**config.mk**
```make
export PLATFORM = ihp-sg13g2
export DESIGN_NAME = seq_fifo
export DESIGN_NICKNAME = d
export VERILOG_FILES = /design/src/rtl/seq_fifo.sv
export SDC_FILE = /design/constraint.sdc
export NUM_CORES = 1
export LEC_CHECK = 0
export ABC_AREA = 1
export BUFFER_PORTS_ARGS = -buffer_cell sg13g2_buf_4
export CORE_MARGIN = 18
export CORE_UTILIZATION = 45
export CTS_BUF_LIST = sg13g2_buf_8
export DETAILED_ROUTE_END_ITERATION = 8
export PLACE_DENSITY = 0.74
export SLEW_MARGIN = 0
export SYNTH_ARGS = -nofsm -noshare
export SYNTH_HDL_FRONTEND = slang
export SYNTH_SLANG_ARGS = --single-unit
```
**constraint.sdc**
```tcl
create_clock -name clk -period 1 [get_ports clk]
set_input_delay 0.15 -clock clk [delete_from_list [all_inputs] [get_ports clk]]
set_output_delay 0.15 -clock clk [all_outputs]
set_load 0.02 [all_outputs]
```
**src/rtl/seq_fifo.sv**
```systemverilog
// Synchronous FIFO of reference words; pointers carry an extra wrap bit for full/empty.
module seq_fifo #(
    parameter int W     = 6,
    parameter int DEPTH = 4
) (
    input  logic         clk,
    input  logic         rst,
    input  logic         wr_en,
    input  logic [W-1:0] wr_data,
    input  logic         rd_en,
    output logic [W-1:0] rd_data,
    output logic         full,
    output logic         empty
);
    localparam int AW = $clog2(DEPTH);

    logic [AW:0]               wr_ptr, rd_ptr;
    logic [DEPTH-1:0][W-1:0]   mem;

    assign empty   = (wr_ptr == rd_ptr);
    assign full    = (wr_ptr[AW] != rd_ptr[AW]) && (wr_ptr[AW-1:0] == rd_ptr[AW-1:0]);
    assign rd_data = mem[rd_ptr[AW-1:0]];

    // Write and read may coincide even when full: head is read before the slot is overwritten.
    always_ff @(posedge clk or posedge rst) begin
        if (rst) begin
            wr_ptr <= '0;
            rd_ptr <= '0;
            mem    <= '0;
        end else begin
            if (wr_en) begin
                mem[wr_ptr[AW-1:0]] <= wr_data;
                wr_ptr              <= wr_ptr + (AW+1)'(1);
            end
            if (rd_en)
                rd_ptr <= rd_ptr + (AW+1)'(1);
        end
    end

endmodule

```
# After elaboration in Yosys (flattened, before gate mapping)
# Index checks and enable logic that the tools add are counted.
dict set report op_classes {
  n_addsub 2
  order_cmp 3
  eq_ne 3
  n_mux 5
  n_reduce_logical 2
}
# cell n
set op_table {}
lappend op_table {{$bwmux W24} 1}
lappend op_table {{$bmux W6 S2} 1}
lappend op_table {{$demux W6 S2} 1}
lappend op_table {{$mux W6} 2}
lappend op_table {{$add A3 B1 Y3 const B} 2}
lappend op_table {{$lt A2 B3 Y1 const B} 2}
lappend op_table {{$eq A3 B3 Y1} 1}
lappend op_table {{$eq A2 B2 Y1} 1}
lappend op_table {{$ge A2 B1 Y1 const B} 1}
lappend op_table {{$logic_and A1 B1 Y1} 2}
lappend op_table {{$ne A1 B1 Y1} 1}
dict set report totals {
  reg_bits 30
  in_bits 10
  out_inout_bits 8
  word_cells 21
}

# Logic depth before layout (Yosys ltp)
# Gate-level depths: netlist of the first run.
dict set report logic_depth {
  ltp_word 5
  mapped_depth 6
  depth_no_buf 5
}

# Least setup slack after synthesis of the first run
# Ideal clock, no wire load.
dict set report synth_path {
  path_type {reg2out}
  startpoint {reg rd_ptr[0]}
  endpoint {out empty}
  arrival_ns 0.643
  t_required_ns 0.850
  path_slack_ns 0.207
  stages_incl_launch_ff 5
  path_buffers 1
  cell_sequence {dfrbpq_1 buf_2 xnor2_1 nand2_1 nor2b_1}
}
dict set report synth_via {
  elab_chain_len 1
}
# element line
set synth_lines {}
lappend synth_lines {{start: declaration} 17} ;# logic [AW:0] wr_ptr, rd_ptr;
lappend synth_lines {{start signal: assignment} 36} ;# rd_ptr <= rd_ptr + (AW+1)'(1);
lappend synth_lines {{$eq A3 B3 Y1} 20} ;# assign empty = (wr_ptr == rd_ptr);
lappend synth_lines {{end: declaration} 13} ;# output logic empty
# Every way passes these cells.

# Worst setup path in the final report of the first run
dict set report layout_path {
  startpoint {reg rd_ptr[1]}
  endpoint {out rd_data[1]}
}
dict set report layout_via {
  elab_chain_len 2
}
# element line
set layout_lines {}
lappend layout_lines {{$bmux W6 S2} 22} ;# assign rd_data = mem[rd_ptr[AW-1:0]];
lappend layout_lines {{$mux W6 (implied by the code)} 22}
lappend layout_lines {{end: declaration} 11} ;# output logic [W-1:0] rd_data,
# Every way passes these cells. The select of a mux whose other input is x is not followed.

==> results of run 1 <==
layout by cell type, fill, tap and decap left out:
| cell type | count |
|---|---|
| inv_8 | 1 |
| dfrbpq_2 | 4 |
| buf_1 | 12 |
| nand3_1 | 11 |
| o21ai_1 | 1 |
| nand4_1 | 6 |
| nand2_2 | 8 |
| inv_2 | 1 |
| xnor2_1 | 5 |
| nor3_2 | 1 |
| buf_8 | 18 |
| nor2_2 | 5 |
| nor2b_1 | 4 |
| inv_1 | 19 |
| nor2b_2 | 10 |
| nand2_1 | 84 |
| nor2_1 | 3 |
| dfrbpq_1 | 26 |
| buf_2 | 3 |
| inv_4 | 1 |
| xor2_1 | 2 |
| buf_4 | 15 |
power groups by stage:
stage | clock network (uW) | logic [uW] | registers (uW)
after CTS | 1030 | 1900 | 2690
after detailed placement | 0 | 1820 | 2690
after floorplan | 0 | 1280 | 2570
after global placement | 0 | 1800 | 2680
final | 1010 | 2320 | 2690
after global routing | 1080 | 2550 | 2750
worst reg2reg max path: cells and delay by family (launching register included):
| family | cells | stage delay, ns |
|---|---|---|
| simple gates | 3 | 0.38 |
| flops | 1 | 0.22 |
| buf+inv | 1 | 0.17 |
final timing paths:
path                           start          to  slack [ns]
max reg2reg                wr_ptr[1]      mem[1]        0.11
min reg2reg                   mem[1]      mem[1]        0.29
max                        rd_ptr[1]  rd_data[1]       -0.02
max in group asynchronous        rst     mem[15]        0.44
min                            rd_en   rd_ptr[0]        0.14
min in group asynchronous        rst     mem[11]        0.38
kinds of logic (layout without fill, tap and decap cells):
family / after synthesis / count (layout)
and+or+nand+nor: 132 / 132
DFF: 30 / 30
buffers and inverters: 25 / 70
xor gates and xnor gates: 7 / 7
AOI/OAI and AO/OA: 1 / 1
repair_timing:
action | 4_1_cts | 5_1_grt
endpoints found under the setup margin | 8 | 9
resized for setup | 6 | 31
pin swaps | 0 | 3
setup buffers | 3 | 3
through the flow:
| step | utilization | instances |
|---|---|---|
| after global placement | 0.5273 | 223 |
| after CTS | 0.5724 | 237 |
| after global routing | 0.6015 | 240 |
| after floorplan | - | 195 |
| final | 0.6015 | 240 |
| after detailed placement | 0.5273 | 223 |
routing by layer:
layer,vias up,part of all wire
Metal4,0,0.028
Metal3,34,0.46
Metal5,-,0
Metal2,582,0.51
Metal1,713,-
state kept, by name, summed over array words and instances (netlist names):
signal and cells:
wr_ptr 3, mem 24, rd_ptr 3
final cells by class:
| class | count | area, um2 |
|---|---|---|
| Fill cell | 308 | 2386 |
| Sequential cell | 30 | 1477 |
| Multi-Input combinational cell | 140 | 1228 |
| Timing Repair Buffer | 39 | 544.3 |
| Clock inverter | 2 | 10.89 |
| Inverter | 20 | 128.8 |
| Clock buffer | 9 | 212.3 |
==> out/results.tsv, run 1 <==
stage	metric	value	unit
pwr	power_switching	1714	uW
synthesis	synth_commonest_cells	nand2_1, dfrbpq_1, inv_1	
flow_run	maxCapViolations	0	
timing	worstMarginPinSlew	0.2587	ns
grt	grt_use_metal2	0.1404	
timing	rsz0062_at_grt	true	
cells_and_area	nets	250	
pwr	power_density	1672	mW/mm2
pwr	clkPwrFrac	0.168	
grt	grt_pass1_wl	8402	um
critical_path	reg2regPathDepth	4	
pwr	power.internal	4309	uW
grt	grt_max_degree	9	
synthesis	synthTopCellsByArea	dfrbpq_1, nand2_1, nor2b_1	
route	route.vias.total	1329	
min_path	whs_path_depth	2	
cells_and_area	areaGrowthSynthToFinish	25.87	%
floorplanning	taps	0	
timing	setup_ws	-0.02086	ns
critical_path	cp.depth	7	
place	dpl_worst_slack	0.06499	ns
route	wl_metal3	2463	um
route	wl_metal4	148	um
pwr	seq_power_share	0.447	
pwr	ir_drop	31.32	mV
grt	grt_usage	0.05796	
timing	hold_violations	0	
timing	fin_skew	0.002657	ns
timing	tns	-0.05698	ns
run_status	violations	setup timing	
synthesis	synth.largest_area_cell	dfrbpq_1	
timing	drv_fanout	0	
timing	min_period	1.021	ns
synthesis	synth.distinct_cells	19	
run_status	outcome	complete, but fails checks	
place	dp.final_hpwl	3946	um
critical_path	cp_slowest_cell	dfrbpq_2	
synthesis	synth_mux_area_frac	0	
pwr	power.total	6023	uW
place	port_buffers	17	
pwr	power_frac_comb	0.385	
critical_path	setup.worst_path.start_class	flop	
clock_tree	clock_path_buffers	2	
route	wl_per_cell	22.38	um
critical_path	crit_fanout	5	
synthesis	syn_nets	205	
route	drc	0	
clock_tree	cts_root_buf	buf_8	
floorplanning	dieWidth	115.7	um
synthesis	synth_area	0.002861	mm2
synthesis	syn_avg_cell_area	14.67	um2
floorplanning	die_area	0.01340	mm2
floorplanning	io_pins	18	
synthesis	synthCells	195	
critical_path	critPathMostFrequentCell	nand2_2	
grt	grt_use_metal3	0.09682	
critical_path	critPathBufInv	3	
cells_and_area	n_antenna_cell	0	
timing	finalCritPeriodShare	1.021	
floorplanning	initial_core_util	0.4779	
timing	whs	0.1380	ns
timing	drv_slew	0	
route	wirelength	5372	um
critical_path	path_class	reg2out	
critical_path	cp_cell_sequence	buf_1 > nand2_2 > buf_4 > nor2b_2 > nor2_2 > nand2_2 > buf_8	
timing	slew_headroom	0.8968	
clock_tree	cts_buffers	9	
synthesis	yosys.area_share.simple	0.3640	
grt	grt_overflow	0	
critical_path	critPathMaxStageDelay	0.20	ns
synthesis	synth_xor_area_frac	0.03551	
clock_tree	cts_tree	done	
floorplanning	core	0.005988	mm2
clock_tree	htree_num_levels	3	
route	ant_nets	0	
clock_tree	clk_latency	0.17	ns
synthesis	synth_comb_area_leader	simple AND/OR/NAND/NOR gates	
synthesis	ys_ff_latch	30	
critical_path	cp.arrival	0.87	ns
critical_path	endpoint_kind	primary output	
timing	setup-violations-final	3	
clock_tree	cts_hold_buffers	0	
pwr	p_sw_frac	0.2845	
route	initialDrtViolationCount	82	
floorplanning	num_rows	20	
place	place.gp.congestion	0.4710	
critical_path	required	0.85	ns
route	wl_metal2	2760	um
grt	top_usage_layer	Metal2	
clock_tree	cts.clk_slew.worst_paths	0.03	ns
synthesis	ys.flop_type	dfrbpq_1	
clock_tree	clock-sinks	30	
grt	grt_pass1_vias	1350	
place	dpl-instance-area	0.003157	mm2
grt	grt_use_metal4	0	
synthesis	yosys_warnings	1	
min_path	hp-class	in2reg	
cells_and_area	fin_area	0.003602	mm2
critical_path	critPathTopFamily	buffers and inverters	
timing	timing.fmax	979.6	MHz
route	viasPerCell	5.538	
pwr	leakage	0.1778	uW
synthesis	yosysSeqAreaShare	0.5136	
grt	antenna_found_initial	0	
synthesis	yosysTopAreaCellShare	0.5136	
synthesis	synth_most_common_cell	nand2_1	
synthesis	synth_compound_area_frac	0.003171	
route	firstDrtPassIters	4	
floorplanning	die_h	115.7	um
cells_and_area	drive_gt1_frac	0.2792	
Note: power is estimated with default switching activity, not from simulation.
==> run 2, diff against run 1 <==
- ABC_AREA: 1 -> default
- GPL_ROUTABILITY_DRIVEN: default -> 0
- PLACE_DENSITY: 0.74 -> 0.75
==> out/results.tsv, run 2 <==
stage	metric	value	unit	change
run_status	outcome	finished clean		was complete, but fails checks
timing	fin_skew	0.001391	ns	was 0.002657 ns
pwr	ir_drop	10.64	mV	was 31.32 mV
synthesis	synthTopCellsByArea	dfrbpq_1, mux2_1, mux4_1		was dfrbpq_1, nand2_1, nor2b_1
critical_path	required	0.85	ns	about the same
critical_path	critPathMaxStageDelay	0.23	ns	was 0.20 ns
route	viasPerCell	6.342		was 5.538
timing	timing.fmax	1049	MHz	was 979.6 MHz
synthesis	yosysSeqAreaShare	0.6009		was 0.5136
critical_path	setup.worst_path.start_class	flop		unchanged
cells_and_area	largest_register	mem		unchanged
critical_path	cp.arrival	0.80	ns	was 0.87 ns
clock_tree	cts_tree	done		unchanged
route	drc	0		unchanged
route	wl_per_cell	30.65	um	was 22.38 um
cells_and_area	drive_gt1_frac	0.3000		was 0.2792
clock_tree	cts_hold_buffers	0		unchanged
timing	hold_violations	0		unchanged
synthesis	syn_avg_cell_area	28.44	um2	was 14.67 um2
critical_path	critPathTopFamily	multiplexers		was buffers and inverters
pwr	power_frac_comb	0.318		was 0.385
floorplanning	initial_core_util	0.4637		was 0.4779
cells_and_area	multi_input_area	894.5	um2	was 0.001228 mm2
cells_and_area	reg_top3	mem: 24 flops, rd_ptr: 3 flops, wr_ptr: 3 flops		unchanged
timing	worstMarginPinSlew	0.2509	ns	was 0.2587 ns
pwr	power.internal	4246	uW	was 4309 uW
place	port_buffers	17		unchanged
synthesis	yosysTopAreaCellShare	0.6009		was 0.5136
synthesis	synth_commonest_cells	dfrbpq_1, mux2_1, xnor2_1		was nand2_1, dfrbpq_1, inv_1
clock_tree	htree_num_levels	3		unchanged
timing	tns	0	ns	was -0.05698 ns
synthesis	synth_area	0.002446	mm2	was 0.002861 mm2
pwr	clkPwrFrac	0.182		was 0.168
critical_path	cp_cell_sequence	buf_8 > mux4_1 > buf_4		was buf_1 > nand2_2 > buf_4 > nor2b_2 > nor2_2 > nand2_2 > buf_8
grt	grt_max_degree	9		unchanged
route	wl_metal4	29	um	was 148 um
grt	grt_pass1_wl	5954	um	was 8402 um
timing	setup-violations-final	0		was 3
route	firstDrtPassIters	4		unchanged
floorplanning	io_pins	18		unchanged
floorplanning	dieWidth	109.7	um	was 115.7 um
floorplanning	core	0.005274	mm2	was 0.005988 mm2
grt	grt_usage	0.04730		was 0.05796
timing	finalCritPeriodShare	0.9529		was 1.021
critical_path	endpoint_kind	primary output		unchanged
route	top_layer	Metal4		unchanged
synthesis	ys_ff_latch	30		unchanged
pwr	p_sw_frac	0.2269		was 0.2845
clock_tree	clock-sinks	30		unchanged
cells_and_area	final_common_cell	dfrbpq_1		was nand2_1
clock_tree	clock_path_buffers	2		unchanged
timing	min_period	0.9529	ns	was 1.021 ns
floorplanning	num_rows	19		was 20
flow_run	maxCapViolations	0		unchanged
route	wl_metal3	1760	um	was 2463 um
clock_tree	cts_root_buf	buf_8		unchanged
pwr	power_density	1843	mW/mm2	was 1672 mW/mm2
floorplanning	die_area	0.01204	mm2	was 0.01340 mm2
route	ant_nets	0		unchanged
synthesis	ys.flop_type	dfrbpq_1		unchanged
min_path	hp-class	in2reg		unchanged
cells_and_area	largest_reg_flops	24		unchanged
floorplanning	taps	0		unchanged
pwr	power_switching	1246	uW	was 1714 uW
cells_and_area	fillers	267		was 308
cells_and_area	seq_area	0.001475	mm2	was 0.001477 mm2
clock_tree	cts.clk_slew.worst_paths	0.02	ns	was 0.03 ns
synthesis	syn_nets	96		was 205
place	dp.final_hpwl	2638	um	was 3946 um
critical_path	crit_fanout	7		was 5
synthesis	yosys_warnings	1		unchanged
critical_path	path_class	reg2out		unchanged
synthesis	synth_most_common_cell	dfrbpq_1		was nand2_1
synthesis	synth.largest_area_cell	dfrbpq_1		unchanged
synthesis	synthCells	86		was 195
cells_and_area	nets	130		was 250
route	wl_metal2	1889	um	was 2760 um
clock_tree	cts_buffers	9		unchanged
critical_path	critPathBufInv	2		was 3
clock_tree	clk_latency	0.16	ns	was 0.17 ns
route	wirelength	3678	um	was 5372 um
critical_path	cp_slowest_cell	mux4_1		was dfrbpq_2
pwr	seq_power_share	0.500		was 0.447
pwr	leakage	0.1677	uW	was 0.1778 uW
place	dpl-instance-area	0.002734	mm2	was 0.003157 mm2
cells_and_area	areaGrowthSynthToFinish	21.81	%	was 25.87%
route	route.vias.total	761		was 1329
grt	grt_pass1_vias	871		was 1350
timing	rsz0062_at_grt	false		was true
timing	drv_slew	0		unchanged
grt	antenna_found_initial	0		unchanged
route	initialDrtViolationCount	23		was 82
synthesis	synth.distinct_cells	16		was 19
floorplanning	die_h	109.7	um	was 115.7 um
timing	slew_headroom	0.8999		was 0.8968
cells_and_area	layout_common_cells	dfrbpq_1, mux2_1, buf_4		was nand2_1, dfrbpq_1, inv_1
grt	grt_overflow	0		unchanged
timing	drv_fanout	0		unchanged
cells_and_area	n_antenna_cell	0		unchanged
cells_and_area	fin_area	0.002979	mm2	was 0.003602 mm2
[run 2: final timing paths]
kind | depth (start not counted) | endpoint | start | slack [ns]
max | 3 | rd_data[1] | rd_ptr[0] | 0.05
min | 2 | wr_ptr[0] | wr_en | 0.15
max reg2reg | 3 | mem[16] | wr_ptr[0] | 0.16
min reg2reg | 1 | wr_ptr[2] | wr_ptr[2] | 0.29
max in group asynchronous | 3 | mem[6] | rst | 0.40
min in group asynchronous | 2 | rd_ptr[0] | rst | 0.28
[run 2: stage by stage]
stage | power [uW] | setup WS [ns] | hold WS (ns) | utilization | instances
floorplan | 3879 | 0.1238 | 0.2232 | - | 86
global placement | 4440 | 0.1151 | 0.2778 | 0.5184 | 108
detailed placement | 4486 | 0.09657 | 0.2832 | 0.5184 | 108
CTS | 5532 | 0.02785 | 0.1405 | 0.5628 | 119
global route | 5741 | 0.002172 | 0.1419 | 0.5648 | 120
finish | 5492 | 0.04708 | 0.1451 | 0.5648 | 120
[run 2: cell type report]
type | count | share of cell area
clock inverter | 2 | 0.003654
clock buffer | 9 | 0.07125
inverter | 2 | 0.003654
sequential | 30 | 0.4951
multi-input combinational | 49 | 0.3002
timing repair buffer | 28 | 0.1261
[run 2: timing repair]
| action | in CTS | in global routing |
|---|---|---|
| setup endpoints to repair | 5 | 5 |
| setup buffers | 0 | 1 |
| gates resized for setup | 2 | 2 |
| pin swaps | 0 | 1 |
[run 2: cell families after synthesis]
family,synth area share
xor+xnor,0.05341
buf+inv,0.03338
flops,0.6009
mux,0.2715
simple gates,0.04080
[run 2: layer usage]
metal | GRT usage | vias to the layer above
Metal1 | - | 408
Metal2 | 0.1124 | 347
Metal3 | 0.08077 | 6
Metal4 | 0 | 0
Metal5 | 0 | -
[run 2: power by group through the flow]
stage / clock, uW / combinational (uW) / sequential [uW]
detailed placement: 0 / 1740 / 2750
global route: 1070 / 1870 / 2800
finish: 1000 / 1750 / 2740
global placement: 0 / 1710 / 2730
CTS: 1020 / 1770 / 2740
floorplan: 0 / 1260 / 2620
==> run 3, diff against run 2 <==
- CELL_PAD_IN_SITES_DETAIL_PLACEMENT: default -> 1
- CELL_PAD_IN_SITES_GLOBAL_PLACEMENT: default -> 1
- PLACE_DENSITY: 0.75 -> 0.74
- clock period: 1 -> 0.85 ns (I/O delays scaled with it)
==> out/results.tsv, run 3 (synthesis gave the netlist of run 2 again) <==
stage	metric	value	unit	change
cells_and_area	areaGrowthSynthToFinish	31.53	%	was 21.81%
critical_path	crit_fanout	8		was 7
timing	timing.fmax	1069	MHz	
min_path	hp-class	in2reg		unchanged
timing	whs	0.1072	ns	was 0.1451 ns
timing	slew_headroom	0.9172		was 0.8999
clock_tree	cts_tree	done		unchanged
floorplanning	core	0.005274	mm2	unchanged
floorplanning	io_pins	18		unchanged
floorplanning	die_h	109.7	um	unchanged
critical_path	setup.worst_path.start_class	flop		unchanged
timing	worstMarginPinSlew	0.2076	ns	was 0.2509 ns
clock_tree	clk_latency	0.16	ns	about the same
clock_tree	cts_root_buf	buf_8		unchanged
cells_and_area	fin_area	0.003217	mm2	was 0.002979 mm2
critical_path	endpoint_kind	primary output		unchanged
flow_run	maxCapViolations	0		unchanged
route	wirelength	4368	um	was 3678 um
floorplanning	num_rows	19		unchanged
cells_and_area	drive_gt1_frac	0.3507		was 0.3000
route	ant_nets	0		unchanged
cells_and_area	largest_register	mem		unchanged
place	dp.final_hpwl	2889	um	was 2638 um
timing	min_period	0.9354	ns	
grt	grt_usage	0.05124		was 0.04730
critical_path	path_class	reg2out		unchanged
place	port_buffers	17		unchanged
timing	tns	-0.7426	ns	was 0 ns
critical_path	cp.arrival	0.81	ns	was 0.80 ns
timing	fin_skew	0.001914	ns	was 0.001391 ns
floorplanning	taps	0		unchanged
clock_tree	clock-sinks	30		unchanged
pwr	leakage	0.1452	uW	was 0.1677 uW
cells_and_area	reg_top3	mem: 24 flops, rd_ptr: 3 flops, wr_ptr: 3 flops		unchanged
route	wl_per_cell	32.60	um	was 30.65 um
critical_path	required	0.72	ns	was 0.85 ns
run_status	outcome	complete, but fails checks		was finished clean
route	viasPerCell	6.396		was 6.342
run_status	violations	setup timing		
pwr	power_density	2167	mW/mm2	was 1843 mW/mm2
timing	setup-violations-final	17		was 0
cells_and_area	fillers	294		was 267
floorplanning	initial_core_util	0.4637		unchanged
cells_and_area	nets	144		was 130
place	dpl.cell_count	112		was 108
clock_tree	cts.clk_slew.worst_paths	0.02	ns	about the same
min_path	min_delay_worst_endpoint	rd_ptr[0]		was wr_ptr[0]
route	route.vias.total	857		was 761
timing	rsz0062_at_grt	true		was false
pwr	ir_drop	6.020	mV	was 10.64 mV
timing	drv_fanout	0		unchanged
cells_and_area	stdcell_count	134		was 120
grt	grt_max_degree	9		unchanged
min_path	min_from	rd_en		was wr_en
critical_path	reg2reg_to	mem[17]		was mem[16]
grt	antenna_found_initial	0		unchanged
floorplanning	die_area	0.01204	mm2	unchanged
timing	hold_violations	0		unchanged
route	initialDrtViolationCount	59		was 23
grt	grt_overflow	0		unchanged
cells_and_area	n_antenna_cell	0		unchanged
clock_tree	cts_buffers	9		unchanged
clock_tree	htree_num_levels	3		unchanged
grt	grt_pass1_vias	933		was 871
cells_and_area	largest_reg_flops	24		unchanged
critical_path	reg2reg_from	wr_ptr[1]		was wr_ptr[0]
critical_path	reg2regPathDepth	6		was 3
timing	drv_slew	0		unchanged
cells_and_area	layout_common_cells	dfrbpq_1, mux2_1, buf_8, buf_4, buf_1		was dfrbpq_1, mux2_1, buf_4
place	dpl_worst_slack	-0.004742	ns	was 0.09657 ns
floorplanning	dieWidth	109.7	um	unchanged
clock_tree	clock_path_buffers	2		unchanged
route	firstDrtPassIters	4		unchanged
route	drc	0		unchanged
timing	setup_ws	-0.08545	ns	was 0.04708 ns
cells_and_area	final_common_cell	dfrbpq_1		unchanged
timing	finalCritPeriodShare	1.101		
grt	grt_pass1_wl	6213	um	was 5954 um
critical_path	r2r_setup_slack	-0.05	ns	was 0.16 ns
min_path	whs_path_depth	2		unchanged
place	dpl-instance-area	0.002785	mm2	was 0.002734 mm2
run 3: cell count changes in the layout (fill, tap and decap cells not counted), moves of 2 or more:
cell   change
buf_1      +6
buf_8      +6
buf_2      +3
buf_4      -2
run 3: layer usage:
layer	track usage	up-vias	wire length, um	share of wire
Metal1	-	436	-	-
Metal2	0.1276	406	2356	0.54
Metal3	0.08314	15	1902	0.44
Metal4	0	0	110	0.025
Metal5	0	-	0	0
run 3: worst max-delay path by stage:
stage / startpoint / to / depth (start not counted)
2_1_floorplan: wr_ptr[0] / mem[10] / 3
3_3_place_gp: wr_en / mem[16] / 3
3_5_place_dp: wr_en / mem[13] / 3
4_1_cts: rd_ptr[0] / rd_data[3] / 3
5_1_grt: rd_ptr[0] / rd_data[0] / 3
6_report: rd_ptr[0] / rd_data[3] / 3
run 3: what timing repair did:
item,CTS,global route
setup buffers,3,8
resized for setup,11,8
hold buffers,0,0
pin swaps,2,4
endpoints found under the setup margin,19,20
run 3: stage by stage:
step / utilization / total power, uW
global route: 0.6099 / 7292
CTS: 0.5893 / 6781
finish: 0.6099 / 6971
global placement: 0.5280 / 5282
detailed placement: 0.5280 / 5353
floorplan: - / 4563
run 3: critical path, cell delays in order, from the launching register on:
cell,delay (ns)
dfrbpq_2,0.22
buf_16,0.10
mux4_1,0.23
buf_4,0.09
run 3: power breakdown:
group / total (uW) / switching, uW / internal [uW]
Combinational: 2580 / 919 / 1660
Clock: 1180 / 402 / 781
Sequential: 3210 / 292 / 2910
Total: 6970 / 1610 / 5360
run 3: area by class of cell:
| cell class | count | area [um2] | share of cell area |
|---|---|---|---|
| Sequential cell | 30 | 1475 | 0.4585 |
| Clock buffer | 9 | 212.3 | 0.06599 |
| Inverter | 2 | 12.70 | 0.003948 |
| Clock inverter | 2 | 10.89 | 0.003384 |
| Timing Repair Buffer | 42 | 604.2 | 0.1878 |
| Multi-Input combinational cell | 49 | 901.8 | 0.2803 |
